## config.mk

```make
export PLATFORM = ihp-sg13g2
export DESIGN_NAME = led_frame_sequencer
export DESIGN_NICKNAME = d
export VERILOG_FILES = /design/src/rtl/led_frame_sequencer.sv
export SDC_FILE = /design/constraint.sdc
export NUM_CORES = 1
export LEC_CHECK = 0
export ABC_CLOCK_PERIOD_IN_PS = 3000
export BUFFER_PORTS_ARGS = -buffer_cell sg13g2_buf_4
export CORE_UTILIZATION = 55
export CTS_CLUSTER_SIZE = 6
export DETAILED_ROUTE_END_ITERATION = 6
export GPL_TIMING_DRIVEN = 0
export PLACE_DENSITY = 0.79
export SETUP_SLACK_MARGIN = 0.2
export SYNTH_ARGS = -nofsm -noshare
export SYNTH_HDL_FRONTEND = slang
export SYNTH_SLANG_ARGS = --single-unit
```

## constraint.sdc

```tcl
create_clock -name clk -period 3 [get_ports clk]
set_clock_uncertainty 0.2 [all_clocks]
set_input_delay 0.45 -clock clk [delete_from_list [all_inputs] [get_ports clk]]
set_output_delay 0.45 -clock clk [all_outputs]
set_load 0.005 [all_outputs]
```

## src/rtl/led_frame_sequencer.sv

```systemverilog
// -----------------------------------------------------------------------------
// led_frame_sequencer
//
// Purpose:
//   Drives a MAX7219-style LED matrix controller through a byte-oriented SPI
//   master. Each register write is a two-byte CS window: an address byte
//   followed by a data byte. On a start request the block optionally replays
//   the controller init list (shutdown, display-test off, no decode, scan
//   limit, intensity, normal operation). It then streams one frame by reading
//   rows 0..NUM_ROWS-1 from an external framebuffer and writing them to the
//   digit registers 1..NUM_ROWS.
//
// Parameters:
//   NUM_ROWS   - number of display rows (1..8), register addresses 1..NUM_ROWS
//   SCAN_LIMIT - data byte written to the scan-limit register (0x0B)
//
// Ports:
//   clk           in   single clock, rising edge
//   reset         in   asynchronous, active-low reset
//   start         in   one-cycle frame refresh request (accepted only when idle)
//   init_req      in   one-cycle request to replay the init list before the
//                      next frame (accepted in any state)
//   intensity     in   4-bit brightness, sampled when its data byte is strobed
//   fb_addr       out  framebuffer row read address
//   fb_data       in   framebuffer row data, valid one cycle after fb_addr
//   spi_num_bytes out  bytes per CS window, constant 2
//   spi_tx_byte   out  byte to the SPI master, held until the next strobe
//   spi_tx_dv     out  one-cycle strobe qualifying spi_tx_byte
//   spi_tx_ready  in   SPI master can take a byte
//   busy          out  high while a sequence is in progress (through DONE)
//   done          out  one-cycle pulse when a frame completes
// -----------------------------------------------------------------------------
module led_frame_sequencer #(
    parameter int         NUM_ROWS   = 8,
    parameter logic [7:0] SCAN_LIMIT = 8'h07
) (
    input  logic       clk,
    input  logic       reset,
    input  logic       start,
    input  logic       init_req,
    input  logic [3:0] intensity,
    output logic [2:0] fb_addr,
    input  logic [7:0] fb_data,
    output logic [1:0] spi_num_bytes,
    output logic [7:0] spi_tx_byte,
    output logic       spi_tx_dv,
    input  logic       spi_tx_ready,
    output logic       busy,
    output logic       done
);

    // -------------------------------------------------------------------------
    // State encoding
    // -------------------------------------------------------------------------
    localparam logic [3:0] IDLE       = 4'd0;
    localparam logic [3:0] INIT_LOAD  = 4'd1;
    localparam logic [3:0] FRAME_LOAD = 4'd2;
    localparam logic [3:0] SEND_ADDR  = 4'd3;
    localparam logic [3:0] GUARD_ADDR = 4'd4;
    localparam logic [3:0] SEND_DATA  = 4'd5;
    localparam logic [3:0] GUARD_DATA = 4'd6;
    localparam logic [3:0] NEXT       = 4'd7;
    localparam logic [3:0] DONE       = 4'd8;

    // Last row index; the row counter saturates here and never wraps to 0.
    localparam logic [2:0] LAST_ROW  = 3'(NUM_ROWS - 1);
    // Six entries in the init list, indices 0..5.
    localparam logic [2:0] INIT_LAST = 3'd5;

    // -------------------------------------------------------------------------
    // Registers
    // -------------------------------------------------------------------------
    logic [3:0] state_q,        state_d;
    logic       init_pending_q, init_pending_d;
    logic       init_again_q,   init_again_d;   // init_req seen while init runs
    logic       in_init_q,      in_init_d;      // 1: walking the init list
    logic [2:0] init_idx_q,     init_idx_d;
    logic [2:0] row_q,          row_d;
    logic [2:0] fb_addr_q,      fb_addr_d;
    logic [7:0] addr_byte_q,    addr_byte_d;    // address byte of the pending write
    logic [7:0] spi_tx_byte_q,  spi_tx_byte_d;
    logic       spi_tx_dv_q,    spi_tx_dv_d;

    // -------------------------------------------------------------------------
    // Init list lookup. The intensity entry is combinational on purpose so the
    // value on the pins at the moment of the data strobe is the one sent.
    // -------------------------------------------------------------------------
    logic [7:0] init_addr;
    logic [7:0] init_data;

    always_comb begin
        init_addr = 8'h0C;
        init_data = 8'h01;
        case (init_idx_q)
            3'd0: begin init_addr = 8'h0C; init_data = 8'h00;               end
            3'd1: begin init_addr = 8'h0F; init_data = 8'h00;               end
            3'd2: begin init_addr = 8'h09; init_data = 8'h00;               end
            3'd3: begin init_addr = 8'h0B; init_data = SCAN_LIMIT;          end
            3'd4: begin init_addr = 8'h0A; init_data = {4'h0, intensity};   end
            default: begin init_addr = 8'h0C; init_data = 8'h01;            end
        endcase
    end

    // -------------------------------------------------------------------------
    // Next-state logic
    // -------------------------------------------------------------------------
    always_comb begin
        state_d        = state_q;
        init_pending_d = init_pending_q;
        init_again_d   = init_again_q;
        in_init_d      = in_init_q;
        init_idx_d     = init_idx_q;
        row_d          = row_q;
        fb_addr_d      = fb_addr_q;
        addr_byte_d    = addr_byte_q;
        spi_tx_byte_d  = spi_tx_byte_q;
        spi_tx_dv_d    = 1'b0;

        case (state_q)
            IDLE: begin
                if (start) begin
                    row_d      = 3'd0;
                    init_idx_d = 3'd0;
                    if (init_pending_q) begin
                        in_init_d = 1'b1;
                        state_d   = INIT_LOAD;
                    end else begin
                        in_init_d = 1'b0;
                        state_d   = FRAME_LOAD;
                    end
                end
            end

            INIT_LOAD: begin
                addr_byte_d = init_addr;
                state_d     = SEND_ADDR;
            end

            FRAME_LOAD: begin
                // The row address goes out here, several cycles ahead of the
                // data strobe, so a registered-read framebuffer has settled.
                fb_addr_d   = row_q;
                addr_byte_d = {5'b0_0000, row_q} + 8'd1;
                state_d     = SEND_ADDR;
            end

            SEND_ADDR: begin
                if (spi_tx_ready) begin
                    spi_tx_byte_d = addr_byte_q;
                    spi_tx_dv_d   = 1'b1;
                    state_d       = GUARD_ADDR;
                end
            end

            GUARD_ADDR: begin
                // While the strobe is still on the pins the master has not yet
                // reacted, so its ready is stale and must be ignored.
                if (!spi_tx_dv_q && spi_tx_ready) begin
                    state_d = SEND_DATA;
                end
            end

            SEND_DATA: begin
                if (spi_tx_ready) begin
                    spi_tx_byte_d = in_init_q ? init_data : fb_data;
                    spi_tx_dv_d   = 1'b1;
                    state_d       = GUARD_DATA;
                end
            end

            GUARD_DATA: begin
                if (!spi_tx_dv_q && spi_tx_ready) begin
                    state_d = NEXT;
                end
            end

            NEXT: begin
                if (in_init_q) begin
                    if (init_idx_q == INIT_LAST) begin
                        in_init_d = 1'b0;
                        row_d     = 3'd0;
                        state_d   = FRAME_LOAD;
                    end else begin
                        init_idx_d = init_idx_q + 3'd1;
                        state_d    = INIT_LOAD;
                    end
                end else if (row_q == LAST_ROW) begin
                    state_d = DONE;
                end else begin
                    row_d   = row_q + 3'd1;
                    state_d = FRAME_LOAD;
                end
            end

            DONE: begin
                state_d = IDLE;
            end

            default: begin
                state_d = IDLE;
            end
        endcase

        // Init request bookkeeping. A request that lands while the init list is
        // already being replayed is parked in init_again so that clearing the
        // pending flag at the end of init does not swallow it.
        if (state_q == NEXT && in_init_q && init_idx_q == INIT_LAST) begin
            init_pending_d = init_again_q | init_req;
            init_again_d   = 1'b0;
        end else if (init_req) begin
            if (in_init_d) begin
                init_again_d = 1'b1;
            end else begin
                init_pending_d = 1'b1;
            end
        end
    end

    // -------------------------------------------------------------------------
    // State registers
    // -------------------------------------------------------------------------
    always_ff @(posedge clk or negedge reset) begin
        if (!reset) begin
            state_q        <= IDLE;
            init_pending_q <= 1'b1;
            init_again_q   <= 1'b0;
            in_init_q      <= 1'b0;
            init_idx_q     <= 3'd0;
            row_q          <= 3'd0;
            fb_addr_q      <= 3'd0;
            addr_byte_q    <= 8'h00;
            spi_tx_byte_q  <= 8'h00;
            spi_tx_dv_q    <= 1'b0;
        end else begin
            state_q        <= state_d;
            init_pending_q <= init_pending_d;
            init_again_q   <= init_again_d;
            in_init_q      <= in_init_d;
            init_idx_q     <= init_idx_d;
            row_q          <= row_d;
            fb_addr_q      <= fb_addr_d;
            addr_byte_q    <= addr_byte_d;
            spi_tx_byte_q  <= spi_tx_byte_d;
            spi_tx_dv_q    <= spi_tx_dv_d;
        end
    end

    // -------------------------------------------------------------------------
    // Outputs
    // -------------------------------------------------------------------------
    assign fb_addr       = fb_addr_q;
    assign spi_num_bytes = 2'b10;
    assign spi_tx_byte   = spi_tx_byte_q;
    assign spi_tx_dv     = spi_tx_dv_q;
    assign busy          = (state_q != IDLE);
    assign done          = (state_q == DONE);

endmodule

```

# After elaboration in Yosys (flattened, before gate mapping)

Cells that the tools add are included.
Widths: inputs -> output; s select.

Register bits: 33
Output and inout port bits: 16

Equality and inequality tests: 24
Bitwise operators: 1
$add $sub $neg: 3
Reductions and logical operators: 21
Multiplexer cells: 38

Operators with widths:

| kind                | number |
|---|---|
| $pmux 8 s2          | 2 |
| $mux 4              | 7 |
| $pmux 4 s7          | 1 |
| $mux 8              | 3 |
| $mux 3              | 6 |
| $eq 4x3->1 const B  | 4 |
| $ne 2x2->1 const B  | 7 |
| $mux 1              | 12 |
| $pmux 3 s2          | 2 |
| $pmux 3 s4          | 1 |
| $pmux 4 s3          | 1 |
| $reduce_bool 2->1   | 5 |
| $eq 3x3->1 const B  | 3 |
| $eq 4x2->1 const B  | 2 |
| $reduce_and 4->1    | 2 |
| $add 3x1->3 const B | 2 |
| $eq 3x2->1 const B  | 2 |
| $ne 3x3->1 const B  | 2 |
| $reduce_and 5->1    | 1 |
| $add 3x1->4 const B | 1 |
| $eq 4x1->1 const B  | 1 |
| $eq 4x4->1 const B  | 1 |
| $logic_not 4->1     | 1 |
| $mux 2              | 2 |
| 12 further kinds    | 16 |

# Logic depth before layout (Yosys ltp)

Gate-level depths: netlist (run 1).

Depth after elaboration: 7
Gate-level depth with buffers: 7
Gate-level depth less buffers: 5

# Worst setup path before layout (run 1)

OpenSTA, ideal clock, no wires.

Kind: input to register
Start point: in spi_tx_ready
End point: reg spi_tx_byte_q[4] (netlist: spi_tx_byte[4])
Stages: 4
Data arrival time: 0.937 ns
Library setup time: 0.116 ns
Path slack: 1.746 ns
Cells stage by stage: nand4_1 nor3_2 a22oi_1 inv_1

Longest elaborated chain between the ends: 2
Elaborated cells between the ends (all ways): 3
Classes of those cells: eq/ne: 2; reduce/logical: 1

Ends and longest elaborated chain:

| element                        | RTL line | source |
|---|---|---|
| start: declaration             | 47       | `input logic spi_tx_ready,` |
| $ne 2x2->1 (no line)           | n/a      |  |
| $reduce_and 3->1 (no line) (*) | n/a      |  |
| end signal: assignment         | 243      | `spi_tx_byte_q <= spi_tx_byte_d;` |
| end: declaration               | 81       | `logic [7:0] spi_tx_byte_q, spi_tx_byte_d;` |

Every way passes the cells marked *; elsewhere a longest branch is shown, timed or not.
A chain may end at the register's enable or synchronous reset.

# Final worst setup path (run 1)

Start point: reg state_q[2]
End point: out done

Longest elaborated chain between the ends: 1

Ends and longest elaborated chain:

| element                  | RTL line | source |
|---|---|---|
| start: declaration       | 73       | `logic [3:0] state_q, state_d;` |
| start signal: assignment | 235      | `state_q <= state_d;` |
| $eq 4x4->1               | 256      | `assign done = (state_q == DONE);` |
| end: declaration         | 49       | `output logic done` |

Every way passes these cells.

==> impl_summary.log, run 1 <==
INFO  metric power_per_cell_area = between 400 and 500 mW/mm²
INFO  metric maxSlewViolCount = 0
INFO  metric register_area = approximately 0.0014 mm²
INFO  metric max_cap_violations = 0
INFO  metric crit_end = done
INFO  metric finalSetupViolCount = 0
INFO  metric pin_count = 33
INFO  metric row_count = 19
INFO  metric tritoncts = built
INFO  metric drt_initial_violations = 85
INFO  metric netlist.area_leader.share = 46.45%
INFO  metric layout_commonest_cell = buf_4
INFO  metric routed-via-count = between 1500 and 2000
INFO  metric place_congestion = ~0.49
INFO  metric r2r_end = spi_tx_byte[6]
INFO  metric placed_cells = 240
INFO  metric irDropWorstVdd = 3045 µV
INFO  metric syn_inst = roughly 200
INFO  metric crit_start = state_q[2]
INFO  metric final_antenna_net_count = 0
INFO  metric metal4_usage = 0.2006%
INFO  metric timing.critical_path.cells = buf_8 -> buf_1 -> nor3_1 -> and2_1 -> buf_4
INFO  metric path_delay_family = simple AND/OR/NAND/NOR gates
INFO  metric status = finished clean
INFO  metric first_global_vias = roughly 1600
INFO  metric grtUsagemetal2 = a little over a fifth
INFO  metric cp_slowest_stage_delay = ~0.23 ns
INFO  metric grt_max_degree = 9
INFO  metric number_of_cells_on_the_critical_path = 5
INFO  metric setup_repair_bufs_after_cts = 0
INFO  metric layout-drive-gt1-share = 22.62%
INFO  metric chipWidth = approximately 110 µm
INFO  metric worstSetupPathType = flop to output port
INFO  metric dp.final_hpwl = between 4000 and 5000 µm
INFO  metric finalWorstSetupSlack = ~1.2 ns
INFO  metric ctsHoldBuffers = 0
INFO  metric post-route-min-period = 1.785 ns
INFO  metric hold-worst-slack = roughly 0.098 ns
INFO  metric n_antenna_cell = 0
INFO  metric tapCellCount = 0
INFO  metric initial_utilization = 57.62%
INFO  metric clk_path_buf_depth = 2
INFO  metric crit_path_max_fanout = 8
INFO  metric hold_violation_count_in_the_final_report = 0
INFO  metric ys.flop_type = dfrbpq_1
INFO  metric timing.reg2reg.worst_path_depth = 7
INFO  metric holdCritPathClass = flop to flop
INFO  metric synthesis.area_per_instance = between 15 and 20 µm²
INFO  metric die_area = between 0.01 and 0.015 mm²
INFO  metric cts_resized = 0
INFO  metric cts_inserted_buffers = 9
INFO  metric cts_sinks = 29
INFO  metric top_usage_layer = Metal2
INFO  metric syn_to_final_growth = 22.12%
INFO  metric cts_max_level = 3
INFO  metric cell_variety_after_synth = 31
INFO  metric startpoint_type = flop
INFO  metric setup_ws_pre_cts = around 1.4 ns
INFO  metric clk_root_buffer_cell = buf_4
INFO  metric via_per_inst = roughly 6.3
INFO  metric grt_setup_unrepaired = false
INFO  metric wirelength = between 6000 and 7000 µm
INFO  metric insertion_delay = 0.22 ns
INFO  metric endpoint_kind = output port
INFO  metric regToRegSetupSlack = 1.34 ns
INFO  metric globalRouteTotalUtil = roughly 7.7%
INFO  metric fmaxAchievable = 560.3 MHz
INFO  metric layout.cells.most_common_list = buf_4, dfrbpq_1, inv_1, a21oi_1, o21ai_1
INFO  metric post_synthesis_cell_area = 0.003059 mm²
INFO  metric path_buf_inv = 3
INFO  metric worst_r2r_startpoint = state_q[0]
INFO  metric synth-seq-cells = 29
INFO  metric max_slew_margin = between 80% and 90%
INFO  metric drc = 0
INFO  metric totalNegativeSetupSlack = 0 ns
INFO  metric critPathSlowestCell = dfrbpq_1
INFO  metric routed_wire_length_per_instance = 24.61 µm
INFO  metric synth.top_cells.by_area = dfrbpq_1, a21oi_1, o21ai_1
INFO  metric floorplan_die_height = 109.6 µm
INFO  metric grt_pass1_wl = between 10000 and 15000 µm
INFO  metric detail_route.first_pass.iterations = 4
INFO  metric multi_input_comb_area = around 0.0013 mm²
INFO  metric synth_sequential_area_ratio = 46.45%
INFO  metric synth_top_area_cell = dfrbpq_1
INFO  metric metal3_usage = between 10% and 20%
INFO  metric floorplan.core_area = about 0.0053 mm²
INFO  metric fillers = roughly 260
INFO  metric crit_required = 2.35 ns
INFO  metric layoutNonFillerInstCount = 252
INFO  metric globalRoute.totalOverflow = 0
INFO  metric clkTransAtPathRegs = 0.04 ns
INFO  metric yosys_warnings = 1
INFO  metric synthesis.nets = 214
INFO  metric period_share = 59.49%
INFO  metric placement.io_buffers = 30
INFO  metric cellLeakagePower = approximately 0.12 µW
INFO  metric cp.arrival = 1.13 ns
INFO  metric drv_fanout = 0
INFO  metric num-nets-final = approximately 270
INFO  metric grt_antenna_before_repair = 0
INFO  metric max_slew.worst_pin.slew = 0.3550 ns
==> state kept, by name, summed over array words and instances (netlist names) <==
register and count:
addr_byte_q 4, fb_addr 3, in_init_q 1, init_again_q 1, init_idx_q 3, init_pending_q 1
row_q 3, spi_tx_byte 8, spi_tx_dv 1, state_q 4
==> worst min path at each step <==
stage | from | endpoint | slack [ns] | cells past startpoint
finish | spi_tx_byte[0] | spi_tx_byte[0] | 0.1 | 2
detailed placement | spi_tx_byte[0] | spi_tx_byte[0] | 0.09 | 2
floorplan | spi_tx_byte[0] | spi_tx_byte[0] | 0.07 | 2
CTS | spi_tx_byte[1] | spi_tx_byte[1] | 0.10 | 2
global route | spi_tx_byte[0] | spi_tx_byte[0] | 0.13 | 2
global placement | spi_tx_byte[0] | spi_tx_byte[0] | 0.08 | 2
==> where the power goes <==
part	switching [µW]	total [µW]	internal [µW]
logic	333	652	319
registers	75.8	814	738
clock network	96.6	209	112
==> Yosys cell counts, types with 5 or more instances <==
cell type / count
dfrbpq_1: 29
inv_1: 19
a21oi_1: 18
o21ai_1: 17
a22oi_1: 14
nand2_1: 14
nor2_1: 12
nand3_1: 9
and2_1: 6
nor2b_1: 5
==> tightest hold or removal path, stage by stage, from the launching register on <==
cell and delay [ns]:
dfrbpq_1 0.19, nand2_1 0.04, o21ai_1 0.04
==> layer usage <==
layer | share of wire, % | vias to the layer above | wire [µm]
Metal5 | 0.26 | - | 16
Metal4 | 5.8 | 2 | 357
Metal3 | 39 | 63 | 2434
Metal2 | 55 | 723 | 3394
Metal1 | - | 809 | -
==> metrics by stage <==
stage / area, µm² / utilization, % / total power, µW
after CTS: 3736 / 70.37 / 1674
after floorplan: 3059 / - / 1229
after global routing: 3736 / 70.37 / 1780
after global placement: 3495 / 65.82 / 1417
after detailed placement: 3589 / 67.60 / 1463
final: 3736 / 70.37 / 1675
==> layout make-up <==
cell class | instances | area share, %
repair buffers | 43 | 14.18
plain buffers | 12 | 4.954
clock buffers | 9 | 3.497
inverters | 19 | 2.768
tie cells | 2 | 0.3885
flip-flops and latches | 29 | 38.03
clock inverters | 3 | 0.4371
multi-input cells | 135 | 35.75
==> kinds of logic after synthesis <==
group | share of synthesized area [%]
buf+inv | 9.432
mux | 2.373
simple gates | 21.42
flops | 46.45
other cells | 0.4746
compound gates | 18.43
xor+xnor | 1.424
No activity file was read; power rests on OpenSTA's default activity.
==> inputs of run 2 (changes only) <==
- ABC_CLOCK_PERIOD_IN_PS: 3000 -> 1600
- CORE_ASPECT_RATIO: not set -> 1.5
- CORE_UTILIZATION: 55 -> 51
- PLACE_DENSITY: 0.79 -> 0.77
- clock period: 3 -> 1.6 ns (I/O delays scaled with it)
==> run 2 against run 1 <==
Compared with the run above:
- non-clock buffer count up 19
- die area rose by 6.2%
- clock-buffer cell count stayed put
- combinational power increased by 110%
- utilization is 0.34 points higher
- routed wire length is 8.1% higher
- final cell count up 7.5%
- via count is 5.9% higher
- first-iteration DRC count rose by 100%
- critical path depth did not move
- power grew 97%
- largest cell class unchanged
- largest power group unchanged
==> impl_summary.log, run 2 (synthesis gave the netlist of run 1 again) <==
INFO  metric status = finished clean
INFO  metric cts_inserted_buffers = 9 (unchanged)
INFO  metric n_antenna_cell = 0 (unchanged)
INFO  metric grt_setup_unrepaired = false
INFO  metric irDropWorstVdd = 5552 µV (+82%)
INFO  metric period_share = between 80% and 90%
INFO  metric pin_count = 33 (unchanged)
INFO  metric globalRouteTotalUtil = 7.486% (-0.22 points)
INFO  metric endpoint_kind = output port
INFO  metric placement.io_buffers = 30 (unchanged)
INFO  metric num-nets-final = 287 (+7.1%)
INFO  metric layout_commonest_cell = buf_4
INFO  metric globalRoute.totalOverflow = 0 (unchanged)
INFO  metric startpoint_type = flop
INFO  metric chipWidth = 98.24 µm (-10%)
INFO  metric placed_area = 0.003589 mm² (unchanged)
INFO  metric post-route-min-period = about 1.4 ns
INFO  metric tapCellCount = 0 (unchanged)
INFO  metric final_antenna_net_count = 0 (unchanged)
INFO  metric via_per_inst = 6.240 (-1.5%)
INFO  metric fmaxAchievable = about 740 MHz
INFO  metric cellLeakagePower = 0.1361 µW (+8.9%)
INFO  metric finalSetupViolCount = 0 (unchanged)
INFO  metric grt_max_degree = 9 (unchanged)
INFO  metric p_switching = 995.5 µW (+97%)
INFO  metric cp_slowest_stage_delay = 0.22 ns (about the same)
INFO  metric power_total = 3300 µW (+97%)
INFO  metric max_slew.worst_pin.slew = 0.2419 ns (-0.1132 ns)
INFO  metric timing.critical_path.cells = buf_8 -> buf_8 -> nor3_2 -> and2_1 -> buf_4
INFO  metric crit_path_max_fanout = 8 (unchanged)
INFO  metric power_frac_comb = 41.9% (+3.0 points)
INFO  metric r2r_end = spi_tx_byte[1]
INFO  metric clock_power_share = 11.7% (-0.8 points)
INFO  metric drc = 0 (unchanged)
INFO  metric first_global_vias = 1610 (+0.75%)
INFO  metric clkTransAtPathRegs = 0.03 ns (about the same)
INFO  metric dp.final_hpwl = 4845 µm (-1.2%)
INFO  metric drv_fanout = 0 (unchanged)
INFO  metric power_frac_seq = 46.4% (-2.2 points)
INFO  metric cp.arrival = 0.92 ns (-0.21 ns)
INFO  metric floorplan_die_height = 129.9 µm (+19%)
INFO  metric worst_r2r_startpoint = init_idx_q[0]
INFO  metric power_per_cell_area = 818.2 mW/mm² (+82%)
INFO  metric crit_required = 1.16 ns (-1.19 ns)
INFO  metric max_slew_margin = 90.35% (+4.5 points)
INFO  metric grt_antenna_before_repair = 0 (unchanged)
INFO  metric intPower = 2305 µW (+97%)
INFO  metric die_area = 0.01276 mm² (+6.2%)
INFO  metric maxSlewViolCount = 0 (unchanged)
INFO  metric cts_max_level = 3 (unchanged)
INFO  metric routed-via-count = 1691 (+5.9%)
INFO  metric clk_root_buffer_cell = buf_4
INFO  metric path_delay_family = buffers and inverters
INFO  metric detail_route.first_pass.iterations = 4 (unchanged)
INFO  metric regToRegSetupSlack = 0.26 ns (-1.08 ns)
INFO  metric grt_pass1_wl = 10250 µm (+1.3%)
INFO  metric wirelength = 6705 µm (+8.1%)
INFO  metric layout.cells.most_common_list = buf_4, dfrbpq_1, inv_1, buf_1, o21ai_1
INFO  metric cts_sinks = 29 (unchanged)
INFO  metric tritoncts = built
INFO  metric swShare = 30.16% (about the same)
INFO  metric critPathSlowestCell = dfrbpq_2
INFO  metric routed_wire_length_per_instance = 24.74 µm (+0.53%)
INFO  metric initial_utilization = 53.63% (-4.0 points)
INFO  metric holdCritPathClass = input port to flop
INFO  metric syn_to_final_growth = 31.85%
INFO  metric hold_depth = 3 (+1)
INFO  metric worstSetupPathType = flop to output port
INFO  metric largest_register_ffs = 8 (unchanged)
INFO  metric worst_hold_startpoint = spi_tx_ready
INFO  metric timing.reg2reg.worst_path_depth = 7 (unchanged)
INFO  metric floorplan.core_area = 0.005704 mm² (+7.5%)
INFO  metric worst_case_hold_path_end_point = state_q[2]
INFO  metric place_congestion = 0.4481 (-7.6%)
INFO  metric drt_initial_violations = 171 (+100%)
INFO  metric row_count = 24 (+5)
INFO  metric totalNegativeSetupSlack = 0 ns (unchanged)
INFO  metric hold_violation_count_in_the_final_report = 0 (unchanged)
INFO  metric layout-drive-gt1-share = 30.26% (+7.6 points)
INFO  metric final_area = 0.004033 mm² (+8.0%)
INFO  metric path_buf_inv = 3 (unchanged)
INFO  metric crit_top_cell = buf_8
INFO  metric insertion_delay = 0.22 ns (about the same)
INFO  metric max_cap_violations = 0 (unchanged)
INFO  metric crit_start = state_q[2]
INFO  metric clk_path_buf_depth = 2 (unchanged)
INFO  metric utilization_after_layout = 70.71% (+0.34 points)
[run 2: power groups by stage]
stage | logic, µW | registers [µW] | clock network [µW]
final | 1380 | 1530 | 386
after global routing | 1510 | 1560 | 428
after CTS | 1290 | 1530 | 393
after detailed placement | 1210 | 1530 | 0
after global placement | 1150 | 1520 | 0
after floorplan | 809 | 1500 | 0
[run 2: per-stage QoR]
| step | std cells | worst slack [ns] | hold slack, ns |
|---|---|---|---|
| finish | 271 | 0.2443 | 0.02520 |
| global route | 271 | 0.1951 | 0.009044 |
| CTS | 263 | 0.1931 | 0.001156 |
| global placement | 227 | 0.2481 | 0.07688 |
| floorplan | 197 | 0.4537 | 0.06996 |
| detailed placement | 240 | -0.03792 | 0.08242 |
[run 2: what timing repair did]
item	4_1_cts	5_1_grt
pin swaps	8	9
hold buffers	2	2
resized for setup	12	16
endpoints found under the hold margin	2	2
setup endpoints to repair	20	18
setup buffers	9	6
[run 2: tightest hold or removal path, stage by stage]
cell and delay, ns:
buf_4 0.07, nand3b_1 0.04, a21oi_1 0.05
[run 2: layout make-up]
class | count | area (µm²)
Fill cell | 269 | 1671
Sequential cell | 29 | 1426
Multi-Input combinational cell | 135 | 1386
Timing Repair Buffer | 62 | 767.5
Buffer | 12 | 185.1
Clock buffer | 9 | 130.6
Inverter | 19 | 107.1
Clock inverter | 3 | 16.33
Tie cell | 2 | 14.52
[run 2: worst max-delay path by stage]
stage | end | depth (start not counted)
after floorplan | spi_tx_byte[4] | 5
after global placement | spi_tx_byte[6] | 5
after detailed placement | spi_tx_byte[6] | 7
after CTS | spi_tx_byte[6] | 8
after global routing | fb_addr[1] | 4
final | done | 5
[run 2: routing by layer]
layer	part of all wire (%)	wire length, µm	up-vias	track usage, %
Metal5	0	0	-	0
Metal2	59	3929	763	21.85
Metal4	7.1	478	0	0.3685
Metal1	-	-	848	-
Metal3	34	2296	80	9.072
==> inputs of run 3 (changes only) <==
- ABC_CLOCK_PERIOD_IN_PS: 1600 -> 1220
- clock period: 1.6 -> 1.22 ns (I/O delays scaled with it)
==> run 3 against run 2 <==
Compared with the run above:
- the run now ends with negative setup slack unresolved
- clock power up 48%
- cell area rose by 20%
- routed wire length increased by 39%
- global-route usage rose by 1.8 points
- sequential power is 33% higher
- critical path type is now flop to flop
- critical endpoint is now addr_byte_q[0]
- setup slack worse by 0.40 ns
- clock-buffer cell count grew 4
- non-clock buffer count up 38
- first-iteration DRC count rose by 51%
==> impl_summary.log, run 3 (synthesis gave the netlist of run 1 again) <==
INFO  metric n_antenna_cell = 0 (unchanged)
INFO  metric crit_end = addr_byte_q[0]
INFO  metric final_antenna_net_count = 0 (unchanged)
INFO  metric pin_count = 33 (unchanged)
INFO  metric max_slew_margin = 89.36% (-0.99 points)
INFO  metric timing.critical_path.cells = buf_8 -> buf_4 -> buf_8 -> or2_1 -> buf_8 -> nor2_2 -> a22oi_1 -> o21ai_1 -> a21o_1
INFO  metric power_per_cell_area = 1089 mW/mm² (+33%)
INFO  metric globalRoute.totalOverflow = 0 (unchanged)
INFO  metric grt_max_degree = 9 (unchanged)
INFO  metric fillers = 175 (-35%)
INFO  metric status = finished, violations left
INFO  metric holdCritPathClass = input port to flop
INFO  metric placement.io_buffers = 30 (unchanged)
INFO  metric layout-drive-gt1-share = 38.66% (+8.4 points)
INFO  metric crit_start = state_q[3]
INFO  metric max_cap_violations = 0 (unchanged)
INFO  metric hold_violation_count_in_the_final_report = 0 (unchanged)
INFO  metric cts_max_level = 3 (unchanged)
INFO  metric totalNegativeSetupSlack = -2.690 ns (-2.690 ns)
INFO  metric maxSlewViolCount = 0 (unchanged)
INFO  metric startpoint_type = flop
INFO  metric layout.cells.most_common_list = buf_1, buf_4, dfrbpq_1, inv_1, o21ai_1
INFO  metric drt_initial_violations = 258 (+51%)
INFO  metric via_per_inst = 6.473 (+3.7%)
INFO  metric routed-via-count = 2026 (+20%)
INFO  metric number_of_cells_on_the_critical_path = 9 (+4)
INFO  metric floorplan_die_height = 129.9 µm (unchanged)
INFO  metric globalRouteTotalUtil = 9.274% (+1.8 points)
INFO  metric insertion_delay = 0.23 ns (about the same)
INFO  metric grt_pass1_wl = 12490 µm (+22%)
INFO  metric initial_utilization = 53.63% (unchanged)
INFO  metric period_share = 112.9%
INFO  metric path_buf_inv = 4 (+1)
INFO  metric num-nets-final = 325 (+13%)
INFO  metric post-route-min-period = 1.378 ns
INFO  metric clk_root_buffer_cell = buf_4
INFO  metric wirelength = 9290 µm (+39%)
INFO  metric violations = negative setup slack
INFO  metric cellLeakagePower = 0.1105 µW (-19%)
INFO  metric cp_slowest_stage_delay = 0.19 ns (-0.03 ns)
INFO  metric endpoint_kind = flop
INFO  metric cts_sinks = 29 (unchanged)
INFO  metric place_congestion = 0.4634 (+3.4%)
INFO  metric r2r_end = addr_byte_q[0]
INFO  metric crit_path_max_fanout = 5 (-3)
INFO  metric tritoncts = built
INFO  metric first_global_vias = 1866 (+16%)
INFO  metric crit_top_cell = buf_8
INFO  metric irDropWorstVdd = 15450 µV (+180%)
INFO  metric clk_path_buf_depth = 2 (unchanged)
INFO  metric cp.arrival = 1.29 ns (+0.37 ns)
INFO  metric floorplan.core_area = 0.005704 mm² (unchanged)
INFO  metric regToRegSetupSlack = -0.16 ns (-0.42 ns)
INFO  metric critPathSlowestCell = dfrbpq_2
INFO  metric register_area = 0.001430 mm² (+0.25%)
INFO  metric layout_commonest_cell = buf_1
INFO  metric detail_route.first_pass.iterations = 4 (unchanged)
INFO  metric clkTransAtPathRegs = 0.04 ns (about the same)
INFO  metric path_delay_family = compound AO/OA/AOI/OAI gates
INFO  metric drc = 0 (unchanged)
INFO  metric dp.final_hpwl = 5062 µm (+4.5%)
INFO  metric max_slew.worst_pin.slew = 0.2668 ns (+0.02490 ns)
INFO  metric drv_fanout = 0 (unchanged)
INFO  metric largest_register_ffs = 8 (unchanged)
INFO  metric row_count = 24 (unchanged)
INFO  metric crit_required = 1.13 ns (-0.03 ns)
INFO  metric finalWorstSetupSlack = -0.1578 ns (-0.4021 ns)
INFO  metric multi_input_comb_area = 0.001484 mm² (+7.1%)
INFO  metric worstSetupPathType = flop to flop
INFO  metric worst_r2r_startpoint = state_q[3]
INFO  metric grt_setup_unrepaired = true
INFO  metric routed_wire_length_per_instance = 29.68 µm (+20%)
INFO  metric die_area = 0.01276 mm² (unchanged)
INFO  metric syn_to_final_growth = 58.78%
INFO  metric power_total = 5289 µW (+60%)
INFO  metric chipWidth = 98.24 µm (unchanged)
INFO  metric finalSetupViolCount = 29 (+29)
INFO  metric cts_inserted_buffers = 9 (unchanged)
INFO  metric grt_antenna_before_repair = 0 (unchanged)
INFO  metric timing.reg2reg.worst_path_depth = 9 (+2)
INFO  metric fmaxAchievable = around 730 MHz
INFO  metric tapCellCount = 0 (unchanged)
[run 3: changes by cell type in the layout (fill, tap and decap cells not counted), sizes merged]
| cell | previous run | this run |
|---|---|---|
| buf | 79 | 119 |
| dlygate4sd3 | 4 | 6 |
[run 3: per-stage QoR]
step	instances	worst slack (ns)	hold slack, ns	cell area, µm²	utilization [%]
after detailed placement	240	-0.3654	0.09046	3643	63.87
after floorplan	197	0.1023	0.07066	3114	-
final	313	-0.1578	0.04639	4857	85.15
after global routing	313	-0.2186	0.04280	4857	85.15
after CTS	299	-0.07202	0.02824	4590	80.47
after global placement	227	-0.03153	0.07907	3549	62.21
[run 3: worst min-delay path by stage]
stage                        start        endpoint  slack, ns  depth (start not counted)
finish                  fb_data[1]  spi_tx_byte[1]       0.05                          4
floorplan           spi_tx_byte[0]  spi_tx_byte[0]       0.07                          2
global route            fb_data[1]  spi_tx_byte[1]       0.04                          4
CTS                   intensity[3]  spi_tx_byte[3]       0.03                          4
detailed placement  spi_tx_byte[0]  spi_tx_byte[0]       0.09                          2
global placement    spi_tx_byte[0]  spi_tx_byte[0]       0.08                          2
[run 3: layout make-up]
cell class	instances	share of cell area [%]
Buffer	12	4.595
Clock inverter	3	0.3362
Inverter	19	2.465
Tie cell	2	0.2988
Timing Repair Buffer	100	29.03
Sequential cell	29	29.44
Clock buffer	13	3.287
Multi-Input combinational cell	135	30.56
[run 3: worst min-delay path, stage by stage]
cell and delay [ns]:
buf_4 0.06, nor2_1 0.05, or3_1 0.09, a22oi_1 0.05
[run 3: metal layers]
| metal | global-route usage [%] | routed length, µm | vias to the layer above | part of all wire (%) |
|---|---|---|---|---|
| Metal4 | 0.6632 | 1325 | 3 | 14 |
| Metal3 | 11.41 | 3063 | 160 | 33 |
| Metal1 | - | - | 927 | - |
| Metal2 | 26.64 | 4867 | 936 | 52 |
| Metal5 | 0 | 35 | - | 0.38 |
[run 3: power breakdown]
part | total, µW | switching, µW | internal (µW)
clock network | 573 | 260 | 313
logic | 2680 | 1240 | 1450
registers | 2030 | 206 | 1830
total | 5290 | 1700 | 3590
[run 3: what timing repair did]
action,CTS,global route
setup buffers,37,14
pin swaps,39,21
hold endpoints to repair,7,0
endpoints found under the setup margin,31,31
hold buffers,6,0
gates resized for setup,61,19
